### src/rtl/cgra_ctrl_pkg.sv
// Shared types for the per-tile configuration sequencer: config word type,
// sequencer state encoding and the config word width.
package cgra_ctrl_pkg;

  localparam int unsigned CTRL_W = 49;

  typedef logic [CTRL_W-1:0] CGRAConfig_6_4_6_8;

  typedef enum logic [1:0] {
    IDLE,
    RUN,
    DONE
  } ctrl_seq_state_e;

endpackage

### src/rtl/ctrl_rf_1r1w.sv
// Configuration storage: one combinational read port, one posedge write port.
// Contents are deliberately not reset.
module ctrl_rf_1r1w
  import cgra_ctrl_pkg::*;
#(
  parameter int unsigned NUM_CTRL = 4,
  localparam int unsigned ADDR_W = $clog2(NUM_CTRL)
) (
  input  logic              clk_i,
  input  logic              wen_i,
  input  logic [ADDR_W-1:0] waddr_i,
  input  CGRAConfig_6_4_6_8 wdata_i,
  input  logic [ADDR_W-1:0] raddr_i,
  output CGRAConfig_6_4_6_8 rdata_o
);

  CGRAConfig_6_4_6_8 mem_q [NUM_CTRL];

  always_ff @(posedge clk_i) begin
    if (wen_i) begin
      mem_q[waddr_i] <= wdata_i;
    end
  end

  assign rdata_o = mem_q[raddr_i];

endmodule

### src/rtl/ctrl_mem_sequencer.sv
// Loads config words while idle, then streams entries 0..steps-1 cyclically to
// the tile and counts passes. Optional iteration limit: CTRL_SEQ_ITER_LIMIT_EN.
module ctrl_mem_sequencer
  import cgra_ctrl_pkg::*;
#(
  parameter int unsigned NUM_CTRL = 4,
  parameter int unsigned ITER_W   = 16,
  localparam int unsigned ADDR_W  = $clog2(NUM_CTRL)
) (
  input  logic              clk,
  input  logic              reset,
  input  logic              load_valid,
  output logic              load_ready,
  input  logic [ADDR_W-1:0] load_addr,
  input  CGRAConfig_6_4_6_8 load_data,
  input  logic [ADDR_W:0]   num_steps,
  input  logic              start,
  input  logic              stop,
  output logic              ctrl_valid,
  input  logic              ctrl_ready,
  output CGRAConfig_6_4_6_8 ctrl_data,
  output logic              busy,
  output logic [ITER_W-1:0] iter_count
`ifdef CTRL_SEQ_ITER_LIMIT_EN
  ,
  input  logic [ITER_W-1:0] iter_limit,
  output logic              done
`endif
);

  localparam logic [ADDR_W:0] StepsMax = (ADDR_W + 1)'(NUM_CTRL);

  ctrl_seq_state_e   state_q, state_d;
  logic [ADDR_W-1:0] rd_ptr_q, rd_ptr_d;
  logic [ADDR_W:0]   steps_q, steps_d, steps_in;
  logic [ITER_W-1:0] iter_q, iter_d, iter_inc;
  logic              fire, wrap, restart;

  assign fire     = ctrl_valid && ctrl_ready;
  assign wrap     = ({1'b0, rd_ptr_q} == (steps_q - (ADDR_W + 1)'(1)));
  assign iter_inc = (&iter_q) ? iter_q : iter_q + ITER_W'(1);
  assign steps_in = ((num_steps == '0) || (num_steps > StepsMax)) ? StepsMax : num_steps;
  // Any entry into RUN from a non-RUN state re-samples the run parameters.
  assign restart  = (state_d == RUN) && (state_q != RUN);

`ifdef CTRL_SEQ_ITER_LIMIT_EN
  logic [ITER_W-1:0] limit_q, limit_d;
  logic              limit_hit;

  assign limit_hit = fire && wrap && (limit_q != '0) && (iter_inc == limit_q);
  assign limit_d   = restart ? iter_limit : limit_q;

  always_ff @(posedge clk) begin
    if (reset) limit_q <= '0;
    else       limit_q <= limit_d;
  end
`endif

  always_ff @(posedge clk) begin
    if (reset) state_q <= IDLE;
    else       state_q <= state_d;
  end

  always_comb begin
    state_d = state_q;
    unique case (state_q)
      IDLE: if (start) state_d = RUN;
      RUN: begin
        if (stop) state_d = IDLE;
`ifdef CTRL_SEQ_ITER_LIMIT_EN
        else if (limit_hit) state_d = DONE;
`endif
      end
`ifdef CTRL_SEQ_ITER_LIMIT_EN
      DONE: begin
        if (stop)       state_d = IDLE;
        else if (start) state_d = RUN;
      end
`endif
      default: state_d = IDLE;
    endcase
  end

  always_comb begin
    ctrl_valid = (state_q == RUN);
    busy       = (state_q != IDLE);
    load_ready = (state_q == IDLE);
`ifdef CTRL_SEQ_ITER_LIMIT_EN
    done       = (state_q == DONE);
`endif
  end

  always_comb begin
    rd_ptr_d = rd_ptr_q;
    steps_d  = steps_q;
    iter_d   = iter_q;
    if (restart) begin
      rd_ptr_d = '0;
      steps_d  = steps_in;
      iter_d   = '0;
    end else if (fire) begin
      rd_ptr_d = wrap ? '0 : rd_ptr_q + ADDR_W'(1);
      if (wrap) iter_d = iter_inc;
    end
  end

  always_ff @(posedge clk) begin
    if (reset) begin
      rd_ptr_q <= '0;
      steps_q  <= StepsMax;
      iter_q   <= '0;
    end else begin
      rd_ptr_q <= rd_ptr_d;
      steps_q  <= steps_d;
      iter_q   <= iter_d;
    end
  end

  assign iter_count = iter_q;

  ctrl_rf_1r1w #(
    .NUM_CTRL (NUM_CTRL)
  ) u_rf (
    .clk_i   (clk),
    .wen_i   (load_valid && load_ready),
    .waddr_i (load_addr),
    .wdata_i (load_data),
    .raddr_i (rd_ptr_q),
    .rdata_o (ctrl_data)
  );

endmodule

### config.mk
export PLATFORM = ihp-sg13g2
export DESIGN_NAME = ctrl_mem_sequencer
export DESIGN_NICKNAME = d
export VERILOG_FILES = /design/src/rtl/cgra_ctrl_pkg.sv /design/src/rtl/ctrl_rf_1r1w.sv /design/src/rtl/ctrl_mem_sequencer.sv
export SDC_FILE = /design/constraint.sdc
export NUM_CORES = 1
export LEC_CHECK = 0
export BUFFER_PORTS_ARGS = -buffer_cell sg13g2_buf_1
export CORE_MARGIN = 25
export CORE_UTILIZATION = 52
export CTS_CLUSTER_DIAMETER = 60
export DETAILED_ROUTE_END_ITERATION = 7
export PLACE_DENSITY = 0.78
export SYNTH_ARGS = -nofsm -noshare
export SYNTH_HDL_FRONTEND = slang
export SYNTH_SLANG_ARGS = --single-unit
### constraint.sdc
create_clock -name clk -period 1.3 [get_ports clk]
set_input_delay 0.13 -clock clk [delete_from_list [all_inputs] [get_ports clk]]
set_output_delay 0.13 -clock clk [all_outputs]
set_load 0.01 [all_outputs]
Word-level counts from Yosys, hierarchy flattened
Memory sizes are Yosys's and may differ from the RTL's. A register that Yosys moved wholly into a read port is not among the register bits. Cells that the tools add are included.

Register bits after elaboration: 23. RAM bits: 196. Input bits: 60. Output and inout port bits: 68. Word-level logic and storage cells: 33. Memories kept: 1.

Memory list: u_rf.mem_q (words 4, bits a word 49, read ports 1, clocked after memory_dff 1, wr ports 1, RTL line ctrl_rf_1r1w.sv:17) `CGRAConfig_6_4_6_8 mem_q [NUM_CTRL];`.

Add/subtract/negate cells: 3. Order comparisons: 1. Eq/ne operators: 4. Multiplexer cells: 9. Bitwise gates (word level): 1. Reductions and logical operators: 10.

Operators by type and width (number): $add A16 B1 Y16 const B (1); $reduce_and A16 Y1 (1); $mux W2 (5); $eq A2 B1 Y1 const B (2); $pmux W2 S2 (1); $eq A2 B3 Y1 (1); $gt A3 B3 Y1 const B (1); $logic_and A1 B1 Y1 (3); $logic_not A3 Y1 (1); $mux W3 (1); $reduce_and A3 Y1 (1); $sub A3 B1 Y3 const B (1); $add A2 B1 Y2 const B (1); $logic_not A2 Y1 (1); $mux W1 (2); $ne A2 B1 Y1 const B (1); $reduce_bool A2 Y1 (1); $reduce_or A2 Y1 (1); $logic_or A1 B1 Y1 (1); $not A1 Y1 (1).

Logic depth before layout (Yosys ltp)
Gate-level depths: netlist of run 1.

Depth after elaboration: 6. Mapped depth: 8. Mapped depth without buffers: 6.

By module
Synthesis of run 1 repeated with hierarchy kept, for this count alone.

Cell total of the unflattened synthesis: 630. Area, all modules: 17933.5 um^2.

By module, submodules not included: ctrl_rf_1r1w (instances 1, cells an instance 482, area an instance 15667.3 um^2, seq. area each 9601.8 um^2); ctrl_mem_sequencer (instances 1, cells an instance 148, area an instance 2266.1 um^2, seq. area each 1077.8 um^2).

Worst setup path before layout of run 1
No wires, ideal clock.

Path type: register to register. From: register iter_q[1], in the netlist iter_count[1]. To: register iter_q[13], in the netlist iter_count[13]. Setup time: 0.121 ns. Arrival: 1.109 ns. Required time: 1.179 ns. Slack: 0.070 ns. Cell stages (with the launch flop): 9. Period minus slack after synthesis: 1.230 ns. Cells stage by stage: dfrbpq_1 -> nand4_1 -> or2_1 -> buf_4 -> or2_1 -> a221oi_1 -> buf_4 -> nand3_1 -> a21oi_2.

Longest elaborated chain between the ends: 3.

Ends and longest elaborated chain: start: declaration (RTL line ctrl_mem_sequencer.sv:36) `logic [ITER_W-1:0] iter_q, iter_d, iter_inc;`; start signal: assignment (RTL line ctrl_mem_sequencer.sv:115) `iter_q <= iter_d;`; branches (longest 3 deep; another with $add A16 B1 Y16).

Parallel ways; which one is timed is not known. A chain may end at the register's enable or synchronous reset.

Worst setup path after layout of run 1
From: register steps_q[1]. To: register iter_q[3], in the netlist iter_count[3].

Longest elaborated chain between the ends: 3.

Ends and longest elaborated chain: start: declaration (RTL line ctrl_mem_sequencer.sv:35) `logic [ADDR_W:0] steps_q, steps_d, steps_in;`; start signal: assignment (RTL line ctrl_mem_sequencer.sv:110) `steps_q <= StepsMax;`; start signal: assignment (RTL line ctrl_mem_sequencer.sv:114) `steps_q <= steps_d;`; $sub A3 B1 Y3 (RTL line ctrl_mem_sequencer.sv:40) `assign wrap = ({1'b0, rd_ptr_q} == (steps_q - (ADDR_W + 1)'(1)));`; $eq A2 B3 Y1 (RTL line ctrl_mem_sequencer.sv:40); $reduce_and A3 Y1 (no source line).

Every way passes these cells.

==> run_results.csv, run 1 <==
group,metric,value,unit
outcome,outcome,"finished, final reports clean",
timing,worst_pin_slew,254,ps
final_layout,drive_gt1_frac,0.112,
synthesis,synthFlopType,"dfrbpq_1",
timing,fin_ws,34.3,ps
synthesis,syn_inst,641,
placed_design,place_hpwl,23200,µm
synthesis,yosys.cell_types.count,35,
critical_path,crit_chain,"nor2b_1 > a22oi_1 > buf_2 > nor4_2 > o21ai_1 > buf_4 > or3_1 > a21oi_2",
global_routing,grt_use_total,0.0733,
timing,fin_crit_sh,0.974,
power,p_int,0.0162,W
critical_path,startpoint,"steps_q[1]",
run,maxCapViolations,0,
critical_path,cpMaxStageDelayCell,"dfrbpq_2",
route,ant_nets,0,
critical_path,timing_worst_setup_path_type,"register to register",
die,fp.dieW,236,µm
timing,drv_fanout,0,
placed_design,postPlaceCellArea,20900,µm²
power,combPwrFrac,0.096,
clock_network,cts_buffers,39,
timing,fmaxAchievable,790,MHz
global_routing,first_global_vias,6616,
route,vias_per_cell,5.49,
global_routing,antenna_found_initial,0,
die,rows,48,
critical_path,start_kind,"register",
die,io_pins,128,
clock_network,clkTransAtPathRegs,30,ps
global_routing,grt_max_degree,9,
synthesis,synth_area,17900,µm²
synthesis,synth_common_cells,"dfrbpq_1, mux2_1, mux4_1",
power,p_per_area,847,nW/µm²
final_layout,nets,1123,
critical_path,rr_startpoint,"steps_q[1]",
timing,min_period,1270,ps
synthesis,ys_seq_area_frac,0.601,
power,switchingPower,0.00320,W
final_layout,syn_to_final_growth,27.5,%
clock_network,clkLatencyLatePin,290,ps
clock_network,cts.sinks,220,
die,dieArea,55600,µm²
synthesis,synth_top_area_share,0.601,
timing,hold_viol,0,
die,die_y,236,µm
synthesis,syn_avg_cell_area,28.0,µm²
route,metal2_length,16400,µm
timing,slew_violations,0,
timing,rsz0062_at_grt,"true",
critical_path,path_max_fanout,7,
timing,skew,4.07,ps
clock_network,clockRootBuffer,"buf_8",
clock_network,htreeDepth,3,
final_layout,final_util,0.680,
die,core_area,33600,µm²
route,drcViolationCount,0,
critical_path,cp-end-kind,"register",
die,start_util,0.534,
placed_design,gp_congestion,0.529,
route,drtIter0Drc,196,
power,swShare,0.165,
placed_design,place_ws,-11.9,ps
synthesis,ys_ff_latch,220,
route,wl_per_cell,28.5,µm
route,vias,5887,
power,p_total,0.0194,W
global_routing,overflow,0,
die,taps,0,
power,leakagePower,854,nW
route,routed.top_layer,"Metal4",
final_layout,fill_cells,1438,
timing,fin_worst_hold_slack,34.4,ps
critical_path,cpPeakStageDelay,200,ps
power,peakVddDrop,17400,µV
clock_network,cts_hold_buffers,0,
critical_path,critPathArrivalTime,1420,ps
route,wl_metal4,176,µm
critical_path,r2r_slack,30,ps
hold_path,hold_path.class,"input pin to register",
route,totalWireLength,30600,µm
synthesis,yosys_warnings,1,
synthesis,netlist.top_cell.by_area,"dfrbpq_1",
route,wl_metal3,14000,µm
timing,final-setup-viol-count,0,
clock_network,cts_buffer_depth,3,
synthesis,yosysMostFrequentCell,"dfrbpq_1",
power,pwr-share-seq,0.583,
clock_network,cts_tree,"built",
route,dr.pass1.iters,4,
placed_design,io_buffer_count,127,
final_layout,fin_area,22900,µm²
synthesis,yosys-top-cells-area,"dfrbpq_1, mux2_1, mux4_1",
final_layout,antenna_cells,0,
hold_path,hp-start,"reset",
critical_path,crit_required,1460,ps
global_routing,grt_pass1_wl,46900,µm
power,p_clk_frac,0.322,
timing,max_slew_margin,0.899,
-- layout by cell type (no fill, tap or decap), types with 4 or more instances in the layout --
| cell type | Yosys | routed |
|---|---|---|
| or3_1 | 5 | 5 |
| buf_8 | 0 | 34 |
| and2_1 | 6 | 6 |
| a21oi_2 | 1 | 4 |
| o21ai_1 | 11 | 11 |
| a21o_1 | 5 | 5 |
| nor2b_2 | 3 | 4 |
| buf_4 | 13 | 13 |
| tiehi | 1 | 220 |
| buf_2 | 15 | 16 |
| dfrbpq_1 | 220 | 215 |
| buf_16 | 1 | 32 |
| mux4_1 | 49 | 49 |
| buf_1 | 17 | 155 |
| nor2_1 | 16 | 14 |
| inv_1 | 10 | 15 |
| nand2_1 | 8 | 8 |
| nand3b_1 | 5 | 5 |
| nand3_1 | 10 | 10 |
| a21oi_1 | 16 | 13 |
| dfrbpq_2 | 0 | 5 |
| mux2_1 | 197 | 197 |
-- stage by stage --
step                TNS [ps]  instances
floorplan                  0        860
global placement           0       1017
global route            -485       1073
finish                     0       1073
CTS                        0       1069
detailed placement     -21.8       1017
-- routing by layer --
layer | GRT usage | vias to the layer above
Metal1 | - | 3223
Metal2 | 0.178 | 2632
Metal3 | 0.121 | 32
Metal4 | 0 | 0
Metal5 | 0 | -
-- path summary, 6_finish.rpt --
kind,cells past startpoint,endpoint
worst max-delay path,8,iter_count[3]
worst min-delay path,2,steps_q[1]
worst max register to register,8,iter_count[3]
worst min register to register,1,u_rf.mem_q[3][18]
-- power by group through the flow --
stage / logic, W / registers, W / clock network (W)
floorplan: 0.00134 / 0.0112 / 0
global placement: 0.00181 / 0.0113 / 0
detailed placement: 0.00184 / 0.0114 / 0
CTS: 0.00187 / 0.0113 / 0.00631
global route: 0.00203 / 0.0114 / 0.00656
finish: 0.00185 / 0.0113 / 0.00623
-- sequential cells by signal, indices dropped and copies added, names as in the netlist, named ones only --
signal,cells
rd_ptr_q,2
u_rf.mem_q,196
state_q,1
steps_q,3
iter_count,16
-- cell families (layout without fill, tap and decap cells) --
kind of cell | count (synthesis) | in the layout | share of synthesized area
multiplexers | 246 | 246 | 0.303
other | 1 | 220 | 0.000405
AO/OA/AOI/OAI | 36 | 36 | 0.0200
XOR/XNOR | 3 | 3 | 0.00243
flip-flops | 220 | 220 | 0.601
buffers and inverters | 56 | 269 | 0.0305
AND/OR/NAND/NOR | 79 | 79 | 0.0424
-- layout make-up --
class	count	area, µm²	share of cell area
Clock buffer	42	1690	0.0738
Clock inverter	9	63.5	0.00278
Inverter	10	54.4	0.00238
Multi-Input combinational cell	364	6650	0.291
Sequential cell	220	10800	0.472
Tie cell	220	1600	0.0698
Timing Repair Buffer	208	2020	0.0886
-- critical path: cells and delay by family, from the launching register on --
kind,cells,cell delay (ps)
AO/OA/AOI/OAI,3,290
buffers and inverters,2,220
flip-flops,1,200
AND/OR/NAND/NOR,3,440
-- what timing repair did --
action,4_1_cts,5_1_grt
endpoints found under the setup margin,45,141
gates resized for setup,13,31
setup buffers,1,4
pin swaps,1,11
Power figures use the tool's default switching activity.
==> run 2: changes to the inputs <==
Settings changed: REMOVE_ABC_BUFFERS set to 1.
==> run 2 against run 1 <==
Global-route usage decreased by 0.12 points. Clock-buffer cell count decreased by 9. Sequential power about the same. Clock power decreased by 15%. Design area decreased by 1.8%. Final cell count decreased by 0.56%. Largest cell class unchanged.
==> run_results.csv, run 2 (same netlist as run 1, synthesis figures left out) <==
group,metric,value,unit
outcome,outcome,"finished, final reports clean",
timing,fin_worst_hold_slack,19.6,ps
run,maxCapViolations,0,
global_routing,first_global_vias,6553,
die,taps,0,
clock_network,cts.sinks,220,
route,drcViolationCount,0,
critical_path,r2r_cells,7,
final_layout,fin_area,22500,µm²
route,drtIter0Drc,250,
power,leakagePower,865,nW
timing,final-setup-viol-count,0,
final_layout,antenna_cells,0,
placed_design,io_buffer_count,127,
critical_path,crit_chain,"nor2b_2 > a22oi_1 > or4_1 > a221oi_1 > buf_2 > a21o_1 > a21oi_1",
die,die_y,236,µm
final_layout,final_cells,1067,
clock_network,cts_tree,"built",
global_routing,antenna_found_initial,0,
final_layout,largest_register_ffs,196,
critical_path,cp_num_cells,7,
critical_path,path_max_fanout,8,
critical_path,cpPeakStageDelay,230,ps
placed_design,place_hpwl,23300,µm
route,metal2_length,16600,µm
route,wl_metal4,322,µm
timing,fmaxAchievable,786,MHz
critical_path,cp_num_buf_inv,1,
clock_network,clkTransAtPathRegs,30,ps
hold_path,hold_path.class,"input pin to register",
clock_network,cts_buffers,33,
route,ant_nets,0,
die,io_pins,128,
critical_path,timing_worst_setup_path_type,"register to register",
global_routing,grt_max_degree,9,
final_layout,layout_common_cells,"tiehi, dfrbpq_1, mux2_1",
final_layout,syn_to_final_growth,25.2,%
timing,drv_fanout,0,
clock_network,cts_buffer_depth,3,
die,dieArea,55600,µm²
final_layout,final_util,0.668,
global_routing,grt_pass1_wl,46600,µm
placed_design,gp_congestion,0.543,
clock_network,clkLatencyLatePin,300,ps
route,wl_metal3,13500,µm
die,fp.dieW,236,µm
final_layout,fill_cells,1464,
timing,skew,9.30,ps
route,vias,5885,
critical_path,crit_required,1480,ps
final_layout,regMostFlops,"u_rf.mem_q",
critical_path,cp-end-kind,"register",
final_layout,final_common_cell,"tiehi",
critical_path,critPathArrivalTime,1450,ps
final_layout,seqCellArea,10800,µm²
hold_path,worst_hold_path.num_cells,2,
timing,max_slew_margin,0.915,
route,wl_per_cell,28.5,µm
route,totalWireLength,30400,µm
critical_path,start_kind,"register",
final_layout,multi_input_area,6650,µm²
global_routing,grt_use_total,0.0721,
die,start_util,0.534,
critical_path,crit_family,"compound AO/OA/AOI/OAI gates",
route,dr.pass1.iters,4,
route,vias_per_cell,5.52,
final_layout,drive_gt1_frac,0.0975,
clock_network,clockRootBuffer,"buf_8",
timing,fin_crit_sh,0.979,
timing,worst_pin_slew,214,ps
clock_network,htreeDepth,2,
critical_path,cpMaxStageDelayCell,"or4_1",
global_routing,overflow,0,
placed_design,placedCellCount,1018,
timing,slew_violations,0,
die,rows,48,
placed_design,postPlaceCellArea,20700,µm²
timing,rsz0062_at_grt,"true",
timing,min_period,1270,ps
timing,hold_viol,0,
power,p_per_area,819,nW/µm²
power,peakVddDrop,13900,µV
final_layout,nets,1126,
die,core_area,33600,µm²
## run 2: worst paths after layout
check / start / to / slack [ps]
max: steps_q[0] / iter_count[12] / 30
min: reset / steps_q[1] / 20
max reg2reg: steps_q[0] / iter_count[12] / 30
min reg2reg: steps_q[1] / steps_q[1] / 310
## run 2: final cells by class
| class | count | area share |
|---|---|---|
| Clock buffer | 33 | 0.0618 |
| Clock inverter | 3 | 0.000808 |
| Inverter | 10 | 0.00242 |
| Multi-Input combinational cell | 364 | 0.296 |
| Sequential cell | 220 | 0.480 |
| Tie cell | 220 | 0.0711 |
| Timing Repair Buffer | 217 | 0.0874 |
## run 2: where the power goes
group / internal, W / switching (W)
clock: 0.00340 / 0.00187
combinational: 0.00115 / 0.000687
sequential: 0.0108 / 0.000448
## run 2: metal layers
metal	global-route usage	share of wire	up-vias
Metal1	-	-	3228
Metal2	0.178	0.54	2607
Metal3	0.116	0.45	50
Metal4	0.000395	0.011	0
Metal5	0	0	-
## run 2: metrics by stage
| step | TNS (ps) | worst slack, ps | power, W |
|---|---|---|---|
| after global placement | -186 | -17.7 | 0.0131 |
| after detailed placement | -325 | -20.6 | 0.0132 |
| after global routing | -178 | -67.8 | 0.0190 |
| after floorplan | -347120 | -1960 | 0.0126 |
| after CTS | -5.42 | -5.42 | 0.0185 |
| final | 0 | 27.9 | 0.0184 |
## run 2: repair_timing
| item | CTS | global route |
|---|---|---|
| resized for setup | 16 | 29 |
| pin swaps | 1 | 13 |
| setup endpoints to repair | 73 | 110 |
| setup buffers | 1 | 12 |
| hold buffers | 0 | 0 |
==> run 3: changes to the inputs <==
Settings changed: CORE_ASPECT_RATIO set to 0.6, SYNTH_HIERARCHICAL set to 1.
==> run 3 against run 2 <==
Clock-buffer cell count increased by 1. Largest power group unchanged. Largest cell class unchanged. First-iteration DRC count decreased by 3.2%. Critical path depth did not move.
==> run_results.csv, run 3 <==
group,metric,value,unit
timing,hold_viol,0,
global_routing,antenna_found_initial,0,
final_layout,seqCellArea,10700,µm²
synthesis,yosys.cell_types.count,36,
clock_network,cts.sinks,218,
die,core_area,33400,µm²
synthesis,netlist.top_cell.by_area,"dfrbpq_1",
final_layout,drive_gt1_frac,0.126,
route,metal2_length,15300,µm
die,die_y,194,µm
timing,rsz0062_at_grt,"true",
critical_path,start_kind,"register",
placed_design,gp_congestion,0.524,
clock_network,htreeDepth,2,
critical_path,cp_num_buf_inv,1,
clock_network,cts_tree,"built",
synthesis,syn_inst,630,
synthesis,ys_seq_area_frac,0.596,
final_layout,antenna_cells,0,
die,taps,0,
critical_path,crit_family,"compound AO/OA/AOI/OAI gates",
die,start_util,0.536,
synthesis,synthFlopType,"dfrbpq_1",
timing,fmaxAchievable,771,MHz
die,io_pins,128,
timing,final-setup-viol-count,0,
route,vias_per_cell,5.54,
final_layout,final_common_cell,"tiehi",
synthesis,synth_area,17900,µm²
timing,skew,6.27,ps
final_layout,fill_cells,1450,
critical_path,path_max_fanout,5,
die,rows,37,
die,fp.dieW,290,µm
hold_path,hold_path.class,"input pin to register",
route,vias,5842,
global_routing,first_global_vias,6567,
route,drtIter0Drc,242,
final_layout,largest_register_ffs,196,
synthesis,yosys-top-cells-area,"dfrbpq_1, mux2_1, mux4_1",
placed_design,place_hpwl,23500,µm
timing,slew_violations,0,
clock_network,cts_buffer_depth,3,
placed_design,place_ws,-58.5,ps
timing,max_slew_margin,0.906,
power,p_per_area,821,nW/µm²
critical_path,cpPeakStageDelay,210,ps
final_layout,final_cells,1054,
timing,drv_fanout,0,
synthesis,synth_common_cells,"dfrbpq_1, mux2_1, mux4_1",
clock_network,clockRootBuffer,"buf_8",
critical_path,critPathArrivalTime,1460,ps
clock_network,clkLatencyLatePin,290,ps
global_routing,grt_pass1_wl,46200,µm
clock_network,cts_buffers,33,
final_layout,syn_to_final_growth,25.2,%
global_routing,grt_max_degree,9,
die,dieArea,56200,µm²
synthesis,yosys_warnings,4,
timing,fin_crit_sh,0.997,
route,wl_metal3,15100,µm
critical_path,timing_worst_setup_path_type,"register to register",
route,drcViolationCount,0,
critical_path,cpMaxStageDelayCell,"a21o_2",
synthesis,yosysMostFrequentCell,"dfrbpq_1",
critical_path,cp-end-kind,"register",
route,routed.top_layer,"Metal4",
final_layout,regMostFlops,"u_rf/mem_q",
power,p_total,0.0184,W
placed_design,io_buffer_count,127,
route,wl_metal4,220,µm
outcome,outcome,"finished, final reports clean",
synthesis,synth_top_area_share,0.596,
final_layout,multi_input_area,6610,µm²
critical_path,crit_required,1460,ps
placed_design,placedCellCount,1002,
clock_network,clkTransAtPathRegs,30,ps
final_layout,layout_common_cells,"tiehi, dfrbpq_1, mux2_1",
synthesis,syn_avg_cell_area,28.5,µm²
critical_path,crit_chain,"buf_2 > nor2_1 > a22oi_1 > or3_1 > a21o_2 > o21ai_1 > a21oi_2",
route,wl_per_cell,29.0,µm
timing,fin_ws,3.37,ps
run,maxCapViolations,0,
timing,worst_pin_slew,236,ps
route,ant_nets,0,
global_routing,overflow,0,
timing,min_period,1300,ps
synthesis,ys_ff_latch,218,
power,peakVddDrop,10900,µV
route,totalWireLength,30600,µm
route,dr.pass1.iters,4,
global_routing,grt_use_total,0.0702,
power,leakagePower,862,nW
final_layout,nets,1115,
-- run 3: changes by cell type after synthesis, moves of 4 or more --
cell,change
mux2_1,-18
nor2_1,-8
mux2_2,+18
buf_8,+9
nand3_1,-4
and2_1,-4
buf_1,-7
buf_4,-8
-- run 3: cells by family after synthesis --
| kind of cell | count (synthesis) | synth area share |
|---|---|---|
| other | 2 | 0.000809 |
| XOR/XNOR | 2 | 0.00162 |
| multiplexers | 246 | 0.305 |
| AO/OA/AOI/OAI | 40 | 0.0217 |
| flip-flops | 218 | 0.596 |
| buffers and inverters | 55 | 0.0372 |
| AND/OR/NAND/NOR | 67 | 0.0378 |
-- run 3: repair_timing --
item | 4_1_cts | 5_1_grt
endpoints found under the setup margin | 58 | 52
endpoints found under the hold margin | 0 | 0
setup buffers | 3 | 17
hold buffers | 0 | 0
pin swaps | 5 | 11
resized for setup | 29 | 26
-- run 3: path summary, 6_finish.rpt --
kind / start / end / slack (ps) / cells after the start
max: rd_ptr_q[0] / iter_count[6] / 3 / 7
min: reset / steps_q[1] / 40 / 2
max reg2reg: rd_ptr_q[0] / iter_count[6] / 3 / 7
min reg2reg: u_rf/mem_q[3][47] / u_rf/mem_q[3][47] / 310 / 1
-- run 3: final cells by class --
cell class | instances | share of cell area
multi-input cells | 355 | 0.295
tie cells | 218 | 0.0705
repair buffers | 214 | 0.0909
inverters | 15 | 0.00412
clock buffers | 34 | 0.0639
flip-flops and latches | 218 | 0.476
-- run 3: metrics by stage --
stage / util / hold slack (ps) / TNS, ps / instance area, µm²
3_5_place_dp: 0.615 / 308 / -193 / 20600
5_1_grt: 0.671 / 22.6 / -493 / 22400
3_3_place_gp: 0.615 / 295 / 0 / 20600
2_1_floorplan: - / 183 / -262610 / 18900
6_report: 0.671 / 41.9 / 0 / 22400
4_1_cts: 0.664 / 26.0 / -101 / 22200
-- run 3: per-layer routing --
metal,track usage,vias up
Metal5,0,-
Metal4,0,0
Metal3,0.127,38
Metal2,0.157,2614
Metal1,-,3190
-- run 3: power by group --
| group | internal, W | switching (W) |
|---|---|---|
| clock | 0.00350 | 0.00186 |
| sequential | 0.0107 | 0.000464 |
| combinational | 0.00120 | 0.000666 |
